[src/rtl/timer_counter.sv]
// Delay timer for a serial-load / count-down control FSM.
// A 4-bit delay value is shifted in MSB first, then counted down one unit
// every TICKS cycles; done_counting flags the final cycle of the
// (delay+1)*TICKS window and stays high while counting is held.
module timer_counter #(
    parameter int unsigned TICKS  = 1000,
    parameter int unsigned TICK_W = 10
) (
    input  logic       clk,
    input  logic       reset,
    input  logic       data,
    input  logic       shift_ena,
    input  logic       counting,
    output logic       done_counting,
    output logic [3:0] count
);

    localparam logic [TICK_W-1:0] TickReload = TICK_W'(TICKS - 1);

    logic [3:0]        r_delay;
    logic [TICK_W-1:0] r_tick;
    logic [3:0]        w_delay_next;
    logic [TICK_W-1:0] w_tick_next;
    logic              w_tick_zero;
    logic              w_delay_zero;
    logic              w_done;

    assign w_tick_zero  = (r_tick == '0);
    assign w_delay_zero = (r_delay == 4'd0);
    // Reset forces tick to a non-zero value, so done is already low in reset;
    // the explicit gate keeps the output clean whatever counting does.
    assign w_done       = reset & counting & w_delay_zero & w_tick_zero;

    // Next-state: shift wins over counting; count stops once done is reached.
    always_comb begin
        w_delay_next = r_delay;
        w_tick_next  = r_tick;
        if (shift_ena) begin
            w_delay_next = {r_delay[2:0], data};
            w_tick_next  = TickReload;
        end else if (counting && !w_done) begin
            if (w_tick_zero) begin
                // Unit boundary; delay is non-zero here because done is low.
                w_tick_next  = TickReload;
                w_delay_next = r_delay - 4'd1;
            end else begin
                w_tick_next  = r_tick - TICK_W'(1);
            end
        end
    end

    // State registers with asynchronous active-low reset.
    always_ff @(posedge clk or negedge reset) begin
        if (!reset) begin
            r_delay <= 4'd0;
            r_tick  <= TickReload;
        end else begin
            r_delay <= w_delay_next;
            r_tick  <= w_tick_next;
        end
    end

    assign done_counting = w_done;
    assign count         = r_delay;

endmodule

[config.mk]
export PLATFORM = asap7
export DESIGN_NAME = timer_counter
export DESIGN_NICKNAME = d
export VERILOG_FILES = /design/src/rtl/timer_counter.sv
export SDC_FILE = /design/constraint.sdc
export NUM_CORES = 1
export LEC_CHECK = 0
export BUFFER_PORTS_ARGS = -buffer_cell BUFx4_ASAP7_75t_R
export CORE_UTILIZATION = 35
export CORNER = WC
export DETAILED_ROUTE_END_ITERATION = 10
export HOLD_SLACK_MARGIN = 3.0
export PLACE_DENSITY_LB_ADDON = 0.05
export SLEW_MARGIN = 20
export SYNTH_ARGS = -nofsm -noshare
export SYNTH_HDL_FRONTEND = slang
export SYNTH_SLANG_ARGS = --single-unit
[constraint.sdc]
# times in ps, capacitances in fF
create_clock -name clk -period 556 [get_ports clk]
set_input_delay 0 -clock clk [delete_from_list [all_inputs] [get_ports clk]]
set_output_delay 0 -clock clk [all_outputs]
set_load 5 [all_outputs]
; Yosys cells after proc, flatten, opt, wreduce, memory -nomap -nowiden
; Index checks and enable logic that the tools add are counted.
[word_totals]
reg_bits = 14
out_inout_bits = 5
elab_cells = 20
[classes]
n_addsub = 2
mux = 6
bitwise_logic = 3
reduce_logical = 7
[ops]
columns = cell, count
row1 = $mux 10, 3
row2 = $mux 4, 3
row3 = $logic_not 10->1, 1
row4 = $sub 10x1->10 const B, 1
row5 = $logic_not 4->1, 1
row6 = $reduce_bool 2->1, 2
row7 = $sub 4x1->4 const B, 1
row8 = $and 1x1->1, 3
row9 = $reduce_and 2->1, 1
row10 = $logic_and 1x1->1, 1
row11 = $logic_not 1->1, 1

; Depth between registers and ports, before layout
; Gate-level depths: netlist of the first run.
[logic_depth]
word_depth = 7
depth_mapped = 6
depth_no_buf = 4

; Least setup slack after synthesis of the first run
; OpenSTA, ideal clock, no wires.
[synth_timing]
path_kind = reg-to-reg
startpoint = register r_tick[6]
endpoint = register r_delay[3] (netlist: count[3])
arrival_ps = 327.5
slack_ps = 192.6
stages_incl_launch_ff = 5
synth_period_minus_slack_ps = 363.4
path_cell_list = DFFASRHQNx1 AND5x2 AND2x6 AND5x1 AO221x2
[synth_via]
elab_chain_len = 6
elab_cells_between_ends = 7
classes_between = 1 x bitwise / 6 x reduce/logical
[synth_rtl]
columns = element, line_no
row1 = "start, declared", 21  ; logic [TICK_W-1:0] r_tick;
row2 = "start signal, assigned", 56  ; r_tick <= TickReload;
row3 = "start signal, assigned", 59  ; r_tick <= w_tick_next;
row4 = $logic_not 10->1 (*), 28  ; assign w_tick_zero = (r_tick == '0);
row5 = $and 1x1->1, 32  ; assign w_done = reset & counting & w_delay_zero & w_tick_zero;
row6 = $logic_not 1->1, 41  ; end else if (counting && !w_done) begin
row7 = $logic_and 1x1->1, 41
row8 = $reduce_bool 2->1 (no source line), --
row9 = $reduce_and 2->1 (no source line) (*), --
row10 = "end signal, assigned", 58  ; r_delay <= w_delay_next;
row11 = "end, declared", 20  ; logic [3:0] r_delay;
; Mark *: on every way between the ends. The rest lies on a longest branch, timed or not.
; A chain may end at the register's enable or synchronous reset.

; Worst setup path after layout of the first run
[layout_timing]
startpoint = register r_tick[0]
endpoint = output done_counting
[layout_via]
elab_chain_len = 2
[layout_rtl]
columns = element, line_no
row1 = $logic_not 10->1, 28
row2 = $and 1x1->1, 32
row3 = "end, declared", 14  ; output logic done_counting,
; Every way passes these cells.

==> insert_results.sql, run 1 <==
INSERT INTO impl_metrics (metric_group, metric, value, unit) VALUES
('pwr', 'p_int', '34.2', 'µW'),
('final_layout', 'area_growth', '22.1', '%'),
('critical_path', 'crit_arrival', '397', 'ps'),
('clock_network', 'clock_tree.buffer_depth', '2', ''),
('pwr', 'power_density', '2810', 'nW/µm²'),
('floorplan', 'die_w', '8.45', 'µm'),
('final_layout', 'layout.area.seq', '5.31', 'µm²'),
('clock_network', 'cts.htree.levels', '1', ''),
('final_layout', 'final_cells', '179', ''),
('synthesis', 'synthesis.area_per_instance', '0.139', 'µm²'),
('routing', 'route.detailed.drc', '0', ''),
('synthesis', 'postSynth.topFlopCell', 'DFFASRHQNx1', ''),
('routing', 'routed-via-count', '1076', ''),
('floorplan', 'rows', '23', ''),
('sta', 'slew_of_the_pin_with_the_lowest_slew_margin', '228', 'ps'),
('routing', 'wl_cell', '1.61', 'µm'),
('pwr', 'clock_power_share', '33.7', '%'),
('floorplan', 'design.die.area', '71.4', 'µm²'),
('critical_path', 'required', '556', 'ps'),
('sta', 'timing.clock.skew', '4.79', 'ps'),
('place', 'gp_congestion', '0.488', ''),
('synthesis', 'synth_largest_area_cell', 'DFFASRHQNx1', ''),
('pwr', 'netSwitchingFraction', '31.2', '%'),
('synthesis', 'synth-async-reset-ratio', '100', '%'),
('clock_network', 'cts.repair.resized', '0', ''),
('routing', 'detail_route.vias_per_cell', '6.01', ''),
('clock_network', 'cts.repair_timing.setup_buffer_count', '0', ''),
('global_routing', 'grt_max_degree', '18', ''),
('pwr', 'seqPwrFrac', '44.8', '%'),
('routing', 'drtAntennaViolNets', '0', ''),
('final_layout', 'layout_common_cells', '14 x NAND2x1, 14 x DFFASRHQNx1, 14 x TIEHIx1, 13 x INVx1, 10 x BUFx2', ''),
('sta', 'setup_repair_after_global_routing_missed_its_margin', 'false', ''),
('synthesis', 'synth-seq-cells', '14', ''),
('floorplan', 'core_area', '39.6', 'µm²'),
('floorplan', 'starting_utilization_of_the_core_area', '36.8', '%'),
('critical_path', 'timing_worst_setup_path_type', 'reg -> out', ''),
('final_layout', 'layout.nets', '139', ''),
('routing', 'first_pass_iters', '3', ''),
('sta', 'slew_viol_final', '0', ''),
('final_layout', 'multi_input_comb_area', '8.14', 'µm²'),
('global_routing', 'grt_pass1_wl', '490', 'µm'),
('pwr', 'worst_ir_drop_vdd', '0.000933', 'V'),
('final_layout', 'drive_gt1_share', '35.3', '%'),
('synthesis', 'area_share_of_the_leading_cell_type_in_the_synthesized_netlist', '36.4', '%'),
('global_routing', 'grt_util_all_layers', '5.57', '%'),
('pwr', 'total_switching_power', '15.6', 'µW'),
('clock_network', 'numCtsBuffers', '3', ''),
('clock_network', 'clk_root_buffer_cell', 'BUFx2', ''),
('place', 'detailedPlacementHpwl', '194', 'µm'),
('clock_network', 'clk-insertion-delay-late', '63', 'ps'),
('synthesis', 'post_synth_num_cell_types', '31', ''),
('clock_network', 'worst_setup_hold_path_clk_slew', '42', 'ps'),
('clock_network', 'holdBufCountCts', '7', ''),
('clock_network', 'cts.sink_count', '14', ''),
('global_routing', 'first_global_vias', '1006', ''),
('synthesis', 'netlist_top_cells_area', 'DFFASRHQNx1 36%, NAND2x1 8.4%, OA21x2 5.6%', ''),
('routing', 'detailedRoute.firstIterationViolations', '13', ''),
('sta', 'setup_tns', '0', 'ps'),
('critical_path', 'critical_path.endpoint_type', 'primary output', ''),
('sta', 'report.final.setup_viol', '0', ''),
('final_layout', 'layout.filler_cells', '222', ''),
('synthesis', 'syn-instance-count', '105', ''),
('final_layout', 'insertedDiodeCount', '0', ''),
('pwr', 'power.combinational.fraction', '21.5', '%'),
('sta', 'post-route-period-util', '71.4', '%'),
('sta', 'relSlewSlack', '28.8', '%'),
('synthesis', 'ys_seq_area_share', '36.4', '%'),
('sta', 'fin_crit', '397', 'ps'),
('global_routing', 'gr-total-overflow', '0', ''),
('sta', 'achievable-frequency', '2520', 'MHz'),
('hold_path', 'min-delay-path-class', 'in -> reg', ''),
('place', 'place.port_buffers', '9', ''),
('critical_path', 'worst_setup_path_start_kind', 'flip-flop', ''),
('floorplan', 'top_level_ports', '10', ''),
('synthesis', 'ys.warnings.count', '1', ''),
('critical_path', 'crit_fanout', '9', ''),
('outcome', 'outcome', 'finished, final reports clean', ''),
('clock_network', 'cts_tree', 'done', ''),
('floorplan', 'die_height', '8.45', 'µm'),
('job', 'maxCapViolations', '0', ''),
('place', 'dp_cells', '168', ''),
('sta', 'report.final.hold_viol_count', '0', ''),
('synthesis', 'synth_area', '14.6', 'µm²'),
('pwr', 'leakage', '173', 'nW'),
('routing', 'drt-total-wl', '288', 'µm');
-- layer usage --
metal / share of wire (%) / up-vias / routed length [µm] / GRT usage, %
M1: - / 421 / - / -
M2: 45 / 605 / 131 / 13.9
M3: 48 / 41 / 138 / 10.5
M4: 4.9 / 9 / 14 / 1.50
M5: 1.0 / 0 / 3 / 1.32
M6: 0 / 0 / 0 / 0
M7: 0 / - / 0 / 0
-- Yosys cell counts (all sizes together) (2+ instances only) --
| cell | count |
|---|---|
| AND2 | 6 |
| AND3 | 8 |
| AND4 | 7 |
| AND5 | 3 |
| AO21 | 4 |
| AO221 | 2 |
| BUF | 5 |
| DFFASRHQN | 14 |
| INV | 13 |
| NAND2 | 15 |
| NOR2 | 2 |
| OA21 | 8 |
| OA211 | 3 |
| OR5 | 5 |
-- sequential cells by signal, indices dropped and copies added, names as in the netlist --
signal and flops:
count 4, r_tick 10
-- worst max-delay path, stage by stage, from the launching register on --
cell and delay [ps]:
DFFASRHQNx1 133, AND5x2 80, AND2x6 47, AND2x2 31, BUFx4 41
-- path summary, 6_finish.rpt --
check,from,end,slack (ps),cells after the start
setup / recovery,r_tick[0],done_counting,159,4
min in group asynchronous,reset,count[3],25,4
setup reg to reg,r_tick[6],count[3],176,4
max in group asynchronous,reset,r_tick[5],460,4
hold / removal,shift_ena,r_tick[5],13,3
hold reg to reg,count[1],count[2],112,1
-- through the flow --
step	power, mW	worst slack, ps	util, %	hold WS, ps	cell area, µm²
6_report	0.0500	159	45.0	13.0	17.8
4_1_cts	0.0506	156	45.0	11.2	17.8
3_3_place_gp	0.0331	184	42.7	17.2	16.9
5_1_grt	0.0518	147	45.0	12.7	17.8
3_5_place_dp	0.0332	179	42.7	17.1	16.9
2_1_floorplan	0.0307	193	-	-42.8	15.1
-- final cells by class --
type / instances / area share (%)
tie: 14 / 3.44
multi-input combinational: 72 / 45.7
inverter: 13 / 3.20
sequential: 14 / 29.8
tap: 46 / 7.54
timing repair buffer: 16 / 8.03
clock buffer: 4 / 2.21
-- cell families (layout without fill, tap and decap cells) --
kind of cell,count (synthesis),count (layout),share of synthesized area [%]
compound gates,21,21,17.9
buf+inv,18,33,7.41
flops,14,14,36.4
other cells,1,14,0.300
simple gates,51,51,37.9
-- power groups by stage --
stage               sequential [mW]  combinational (mW)  clock, mW
floorplan                    0.0225             0.00814          0
global placement             0.0230              0.0101          0
detailed placement           0.0231              0.0101          0
CTS                          0.0224              0.0108     0.0173
global route                 0.0226              0.0114     0.0178
finish                       0.0224              0.0107     0.0168
Note: power is estimated with default switching activity, not from simulation.
==> run 2: changes to the inputs <==
==> constraint.sdc (replaced) <==
# times in ps, capacitances in fF
create_clock -name clk -period 410 [get_ports clk]
set_input_delay 0 -clock clk [delete_from_list [all_inputs] [get_ports clk]]
set_output_delay 0 -clock clk [all_outputs]
set_load 5 [all_outputs]
==> run 2 against run 1 <==
Effect of this change:
- critical path depth stayed put
- worst hold slack worse by 3.2 ps
- design area is 2.9% higher
- core utilization is 1.3 points higher
- register-to-register slack worse by 130 ps
- worst setup slack worse by 130 ps
- via count is 0.65% lower
- non-clock buffer count is 7 higher
- critical endpoint unchanged
- largest cell class unchanged
==> insert_results.sql, run 2 (synthesized netlist as in run 1, its figures left out) <==
INSERT INTO impl_metrics (metric_group, metric, value, unit) VALUES
('outcome', 'outcome', 'finished, final reports clean', ''),
('floorplan', 'design.die.area', '71.4', 'µm²'),
('hold_path', 'min-delay-path-class', 'in -> reg', ''),
('floorplan', 'core_area', '39.6', 'µm²'),
('pwr', 'leakage', '185', 'nW'),
('floorplan', 'starting_utilization_of_the_core_area', '36.8', '%'),
('pwr', 'p_int', '47.0', 'µW'),
('clock_network', 'cts.htree.levels', '1', ''),
('floorplan', 'die_w', '8.45', 'µm'),
('pwr', 'power.combinational.fraction', '23.9', '%'),
('critical_path', 'timing_worst_setup_path_type', 'reg -> out', ''),
('floorplan', 'rows', '23', ''),
('critical_path', 'crit_fanout', '9', ''),
('place', 'detailedPlacementHpwl', '214', 'µm'),
('pwr', 'power_density', '3730', 'nW/µm²'),
('global_routing', 'grt_util_all_layers', '5.61', '%'),
('sta', 'report.final.setup_viol', '0', ''),
('sta', 'report.final.hold_viol_count', '0', ''),
('routing', 'drt-total-wl', '294', 'µm'),
('final_layout', 'drive_gt1_share', '38.6', '%'),
('final_layout', 'area_growth', '25.6', '%'),
('place', 'place.port_buffers', '9', ''),
('pwr', 'clock_power_share', '33.1', '%'),
('final_layout', 'layout.nets', '146', ''),
('sta', 'achievable-frequency', '2640', 'MHz'),
('sta', 'setup_tns', '0', 'ps'),
('routing', 'first_pass_iters', '3', ''),
('pwr', 'total_switching_power', '21.0', 'µW'),
('final_layout', 'post_layout_utilization_of_the_core', '46.2', '%'),
('critical_path', 'worst_path_largest_cell_delay', '111', 'ps'),
('clock_network', 'worst_setup_hold_path_clk_slew', '41', 'ps'),
('routing', 'detailedRoute.firstIterationViolations', '21', ''),
('clock_network', 'cts_tree', 'done', ''),
('final_layout', 'insertedDiodeCount', '0', ''),
('clock_network', 'cts.repair.resized', '0', ''),
('sta', 'slew_of_the_pin_with_the_lowest_slew_margin', '159', 'ps'),
('sta', 'relSlewSlack', '50.4', '%'),
('global_routing', 'gr-total-overflow', '0', ''),
('place', 'gp_congestion', '0.491', ''),
('final_layout', 'layout_common_cells', '17 x BUFx2, 14 x NAND2x1, 14 x DFFASRHQNx1, 14 x TIEHIx1, 13 x INVx1', ''),
('clock_network', 'clk_root_buffer_cell', 'BUFx2', ''),
('place', 'pre_cts_ws', '49.5', 'ps'),
('critical_path', 'critical_path.cell_chain', 'AND5x2 > AND2x6 > AND2x2 > BUFx4', ''),
('floorplan', 'top_level_ports', '10', ''),
('global_routing', 'grt_pass1_wl', '493', 'µm'),
('global_routing', 'first_global_vias', '1074', ''),
('sta', 'post-route-period-util', '92.4', '%'),
('sta', 'fin_crit', '379', 'ps'),
('final_layout', 'largest_register_ffs', '10', ''),
('sta', 'post_layout_worst_setup_margin', '31.0', 'ps'),
('clock_network', 'clock_tree.buffer_depth', '2', ''),
('critical_path', 'worst_setup_path_start_kind', 'flip-flop', ''),
('final_layout', 'regMostFlops', 'r_tick', ''),
('floorplan', 'die_height', '8.45', 'µm'),
('sta', 'setup_repair_after_global_routing_missed_its_margin', 'false', ''),
('routing', 'detail_route.vias_per_cell', '5.75', ''),
('global_routing', 'grt_max_degree', '15', ''),
('routing', 'route.detailed.drc', '0', ''),
('sta', 'timing.clock.skew', '4.60', 'ps'),
('routing', 'routed-via-count', '1069', ''),
('pwr', 'seqPwrFrac', '42.9', '%'),
('clock_network', 'cts.sink_count', '14', ''),
('routing', 'drtAntennaViolNets', '0', ''),
('pwr', 'worst_ir_drop_vdd', '0.00159', 'V'),
('routing', 'wl_cell', '1.58', 'µm'),
('job', 'maxCapViolations', '0', ''),
('critical_path', 'required', '410', 'ps'),
('sta', 'slew_viol_final', '0', ''),
('critical_path', 'cell_with_the_largest_stage_delay_on_the_worst_path', 'DFFASRHQNx1', ''),
('clock_network', 'clk-insertion-delay-late', '62', 'ps'),
('critical_path', 'critical_path.endpoint_type', 'primary output', ''),
('pwr', 'netSwitchingFraction', '30.8', '%'),
('final_layout', 'mostFrequentLayoutCell', 'BUFx2', ''),
('clock_network', 'numCtsBuffers', '3', ''),
('critical_path', 'crit_arrival', '379', 'ps'),
('pwr', 'finalPower', '68.3', 'µW');
-- run 2: cell count changes in the layout (fill, tap and decap cells not counted) --
cell and delta:
BUFx2 +7
-- run 2: through the flow --
step                hold slack, ps  cell area, µm²  std cells
finish                        9.80            18.3        186
global route                  8.82            18.3        186
CTS                           8.38            18.3        186
detailed placement            17.1            17.4        175
global placement              17.0            17.4        175
floorplan                    -42.8            15.1        118
-- run 2: power by group through the flow --
stage	sequential, mW	combinational [mW]	clock [mW]
after detailed placement	0.0302	0.0155	0
after CTS	0.0294	0.0165	0.0233
after global placement	0.0301	0.0155	0
after global routing	0.0294	0.0172	0.0240
final	0.0293	0.0163	0.0226
after floorplan	0.0305	0.0110	0
-- run 2: cell type report --
type | count | area (µm²)
tap | 46 | 1.34
inverter | 13 | 0.569
sequential | 14 | 5.31
timing repair buffer | 23 | 1.94
multi-input combinational | 72 | 8.14
clock buffer | 4 | 0.394
tie | 14 | 0.612
fill | 218 | 21.3
-- run 2: repair_timing --
action / 4_1_cts / 5_1_grt
hold buffers: 7 / 0
endpoints found under the hold margin: 20 / 0
setup buffers: 0 / 0
-- run 2: path summary, 6_finish.rpt --
| check | startpoint | to | slack, ps | cells past startpoint |
|---|---|---|---|---|
| max in group asynchronous | reset | r_tick[7] | 316 | 4 |
| hold / removal | shift_ena | r_tick[5] | 10 | 3 |
| hold reg to reg | count[1] | count[2] | 110 | 1 |
| min in group asynchronous | reset | r_tick[3] | 23 | 4 |
| setup reg to reg | r_tick[7] | count[3] | 43 | 4 |
| setup / recovery | r_tick[7] | done_counting | 31 | 4 |
-- run 2: per-layer routing --
metal	GRT usage (%)	vias to the layer above	wire length (µm)
M5	1.51	0	7
M3	11.4	39	148
M1	-	435	-
M2	12.9	585	123
M7	0	-	0
M4	1.50	10	14
M6	0	0	0
-- run 2: critical path, delay by kind of cell (launching register included) --
kind / cells / cell delay (ps)
DFF: 1 / 111
buffers and inverters: 1 / 41
and+or+nand+nor: 3 / 162
==> run 3: changes to the inputs <==
--- a/config.mk
+++ b/config.mk
@@ -10,7 +10,7 @@
 export CORNER = WC
 export DETAILED_ROUTE_END_ITERATION = 10
 export HOLD_SLACK_MARGIN = 3.0
-export PLACE_DENSITY_LB_ADDON = 0.05
+export PLACE_DENSITY_LB_ADDON = 0.2
 export SLEW_MARGIN = 20
 export SYNTH_ARGS = -nofsm -noshare
 export SYNTH_HDL_FRONTEND = slang
==> run 3 against run 2 <==
Effect of this change:
- non-clock buffer count did not move
- core utilization fell by 0.44 points
- clock skew rose by 0.36 ps
- first-iteration DRC count rose by 43%
- final cell count fell by 0.54%
- largest cell class unchanged
- largest power group unchanged
==> insert_results.sql, run 3 (synthesized netlist as in run 1, its figures left out) <==
INSERT INTO impl_metrics (metric_group, metric, value, unit) VALUES
('routing', 'drt-total-wl', '282', 'µm'),
('critical_path', 'critical_path.cell_chain', 'AND4x1 > AND2x2 > AND2x2 > BUFx4', ''),
('hold_path', 'worstHoldStart', 'counting', ''),
('pwr', 'power_density', '3390', 'nW/µm²'),
('sta', 'post-route-period-util', '92.4', '%'),
('sta', 'achievable-frequency', '2640', 'MHz'),
('final_layout', 'regMostFlops', 'r_tick', ''),
('clock_network', 'clk-insertion-delay-late', '62', 'ps'),
('critical_path', 'crit_fanout', '5', ''),
('floorplan', 'design.die.area', '71.4', 'µm²'),
('critical_path', 'crit_arrival', '379', 'ps'),
('floorplan', 'core_area', '39.6', 'µm²'),
('global_routing', 'grt_pass1_wl', '457', 'µm'),
('floorplan', 'die_w', '8.45', 'µm'),
('sta', 'fin_crit', '379', 'ps'),
('critical_path', 'cell_with_the_largest_stage_delay_on_the_worst_path', 'DFFASRHQNx1', ''),
('clock_network', 'cts.repair_timing.setup_buffer_count', '0', ''),
('pwr', 'worst_ir_drop_vdd', '0.00133', 'V'),
('floorplan', 'die_height', '8.45', 'µm'),
('sta', 'setup_repair_after_global_routing_missed_its_margin', 'false', ''),
('clock_network', 'numCtsBuffers', '3', ''),
('final_layout', 'layout.filler_cells', '204', ''),
('routing', 'route.detailed.drc', '0', ''),
('floorplan', 'rows', '23', ''),
('routing', 'routedLengthm2', '119', 'µm'),
('routing', 'routed-via-count', '1134', ''),
('routing', 'drtAntennaViolNets', '0', ''),
('global_routing', 'gr-total-overflow', '0', ''),
('final_layout', 'insertedDiodeCount', '0', ''),
('sta', 'slew_viol_final', '0', ''),
('final_layout', 'layout_common_cells', '17 x BUFx2, 14 x NAND2x1, 14 x DFFASRHQNx1, 14 x TIEHIx1, 13 x INVx1', ''),
('critical_path', 'worst_setup_path_start_kind', 'flip-flop', ''),
('sta', 'setup_tns', '0', 'ps'),
('global_routing', 'grt_max_degree', '15', ''),
('routing', 'detailedRoute.firstIterationViolations', '30', ''),
('hold_path', 'min-delay-path-class', 'in -> reg', ''),
('routing', 'wl_cell', '1.52', 'µm'),
('global_routing', 'first_global_vias', '1003', ''),
('job', 'maxCapViolations', '0', ''),
('global_routing', 'grt_util_all_layers', '5.23', '%'),
('routing', 'm4_length', '16', 'µm'),
('routing', 'first_pass_iters', '3', ''),
('critical_path', 'required', '410', 'ps'),
('sta', 'relSlewSlack', '47.5', '%'),
('sta', 'timing.hold.ws', '6.90', 'ps'),
('critical_path', 'timing_worst_setup_path_type', 'reg -> out', ''),
('sta', 'report.final.hold_viol_count', '0', ''),
('critical_path', 'r2r_start', 'r_tick[7]', ''),
('place', 'gp_congestion', '0.482', ''),
('outcome', 'outcome', 'finished, final reports clean', ''),
('floorplan', 'top_level_ports', '10', ''),
('critical_path', 'timing.critical_path.from', 'count[2]', ''),
('clock_network', 'cts_tree', 'done', ''),
('clock_network', 'clk_root_buffer_cell', 'BUFx2', ''),
('pwr', 'leakage', '182', 'nW'),
('clock_network', 'clock_tree.buffer_depth', '2', ''),
('clock_network', 'cts.sink_count', '14', ''),
('critical_path', 'path_common_cell', 'AND2x2', ''),
('floorplan', 'starting_utilization_of_the_core_area', '36.8', '%'),
('routing', 'detail_route.vias_per_cell', '6.13', ''),
('final_layout', 'drive_gt1_share', '38.1', '%'),
('clock_network', 'cts.htree.levels', '1', ''),
('sta', 'report.final.setup_viol', '0', ''),
('routing', 'routed-wl-m3', '136', 'µm'),
('place', 'detailedPlacementHpwl', '202', 'µm'),
('critical_path', 'worst_path_largest_cell_delay', '114', 'ps'),
('final_layout', 'largest_register_ffs', '10', ''),
('final_layout', 'mostFrequentLayoutCell', 'BUFx2', ''),
('critical_path', 'critical_path.endpoint_type', 'primary output', ''),
('sta', 'slew_of_the_pin_with_the_lowest_slew_margin', '168', 'ps'),
('place', 'place.port_buffers', '9', ''),
('clock_network', 'worst_setup_hold_path_clk_slew', '40', 'ps'),
('final_layout', 'area_growth', '24.4', '%'),
('sta', 'timing.clock.skew', '4.96', 'ps'),
('final_layout', 'layout.nets', '146', '');
==> run 3: changes by cell type in the layout (fill, tap and decap cells not counted), sizes merged <==
| cell | previous run | this run |
|---|---|---|
| BUF | 27 | 26 |
==> run 3: critical path, delay by kind of cell, from the launching register on <==
kind	cells	cell delay, ps
buffers and inverters	1	41
DFF	1	114
and+or+nand+nor	3	160
==> run 3: path summary, 6_finish.rpt <==
| kind | endpoint | slack (ps) | cells past startpoint |
|---|---|---|---|
| worst max-delay path | done_counting | 31 | 4 |
| worst min-delay path | r_tick[3] | 7 | 3 |
| worst max register to register | count[3] | 45 | 4 |
| worst min register to register | count[2] | 113 | 1 |
| max in group asynchronous | r_tick[7] | 314 | 4 |
| min in group asynchronous | count[3] | 23 | 4 |
==> run 3: routing by layer <==
metal / part of all wire [%] / GRT usage [%]
M5: 3.2 / 1.45
M4: 5.7 / 1.38
M2: 42 / 12.1
M3: 48 / 10.5
M6: 0 / 0
M7: 0 / 0
==> run 3: what timing repair did <==
action / CTS / global route
endpoints found under the hold margin: 19 / 3
gates resized for setup: 0 / 0
hold buffers: 6 / 1
setup endpoints to repair: 0 / 0
==> run 3: metrics by stage <==
| step | std cells | area (µm²) | utilization, % | setup WS, ps | power, mW |
|---|---|---|---|---|---|
| 2_1_floorplan | 118 | 15.1 | - | 46.6 | 0.0415 |
| 3_3_place_gp | 175 | 17.4 | 44.0 | 53.1 | 0.0456 |
| 3_5_place_dp | 175 | 17.4 | 44.0 | 48.6 | 0.0456 |
| 4_1_cts | 184 | 18.1 | 45.6 | 29.5 | 0.0618 |
| 5_1_grt | 185 | 18.1 | 45.8 | 19.0 | 0.0640 |
| 6_report | 185 | 18.1 | 45.8 | 31.3 | 0.0615 |
==> run 3: cell type report <==
| class | count | area, µm² | area share, % |
|---|---|---|---|
| Inverter | 13 | 0.569 | 3.14 |
| Multi-Input combinational cell | 72 | 8.14 | 44.9 |
| Tap cell | 46 | 1.34 | 7.40 |
| Timing Repair Buffer | 23 | 1.94 | 10.7 |
| Tie cell | 14 | 0.612 | 3.38 |
| Sequential cell | 14 | 5.31 | 29.3 |
| Clock buffer | 3 | 0.219 | 1.21 |
==> run 3: power breakdown <==
part           switching (mW)  total (mW)  leakage (nW)  internal (mW)
clock network         0.00988      0.0158          2.83        0.00590
logic                 0.00907      0.0162           140        0.00696
registers             0.00161      0.0295          38.9         0.0278
total                  0.0206      0.0615           182         0.0407
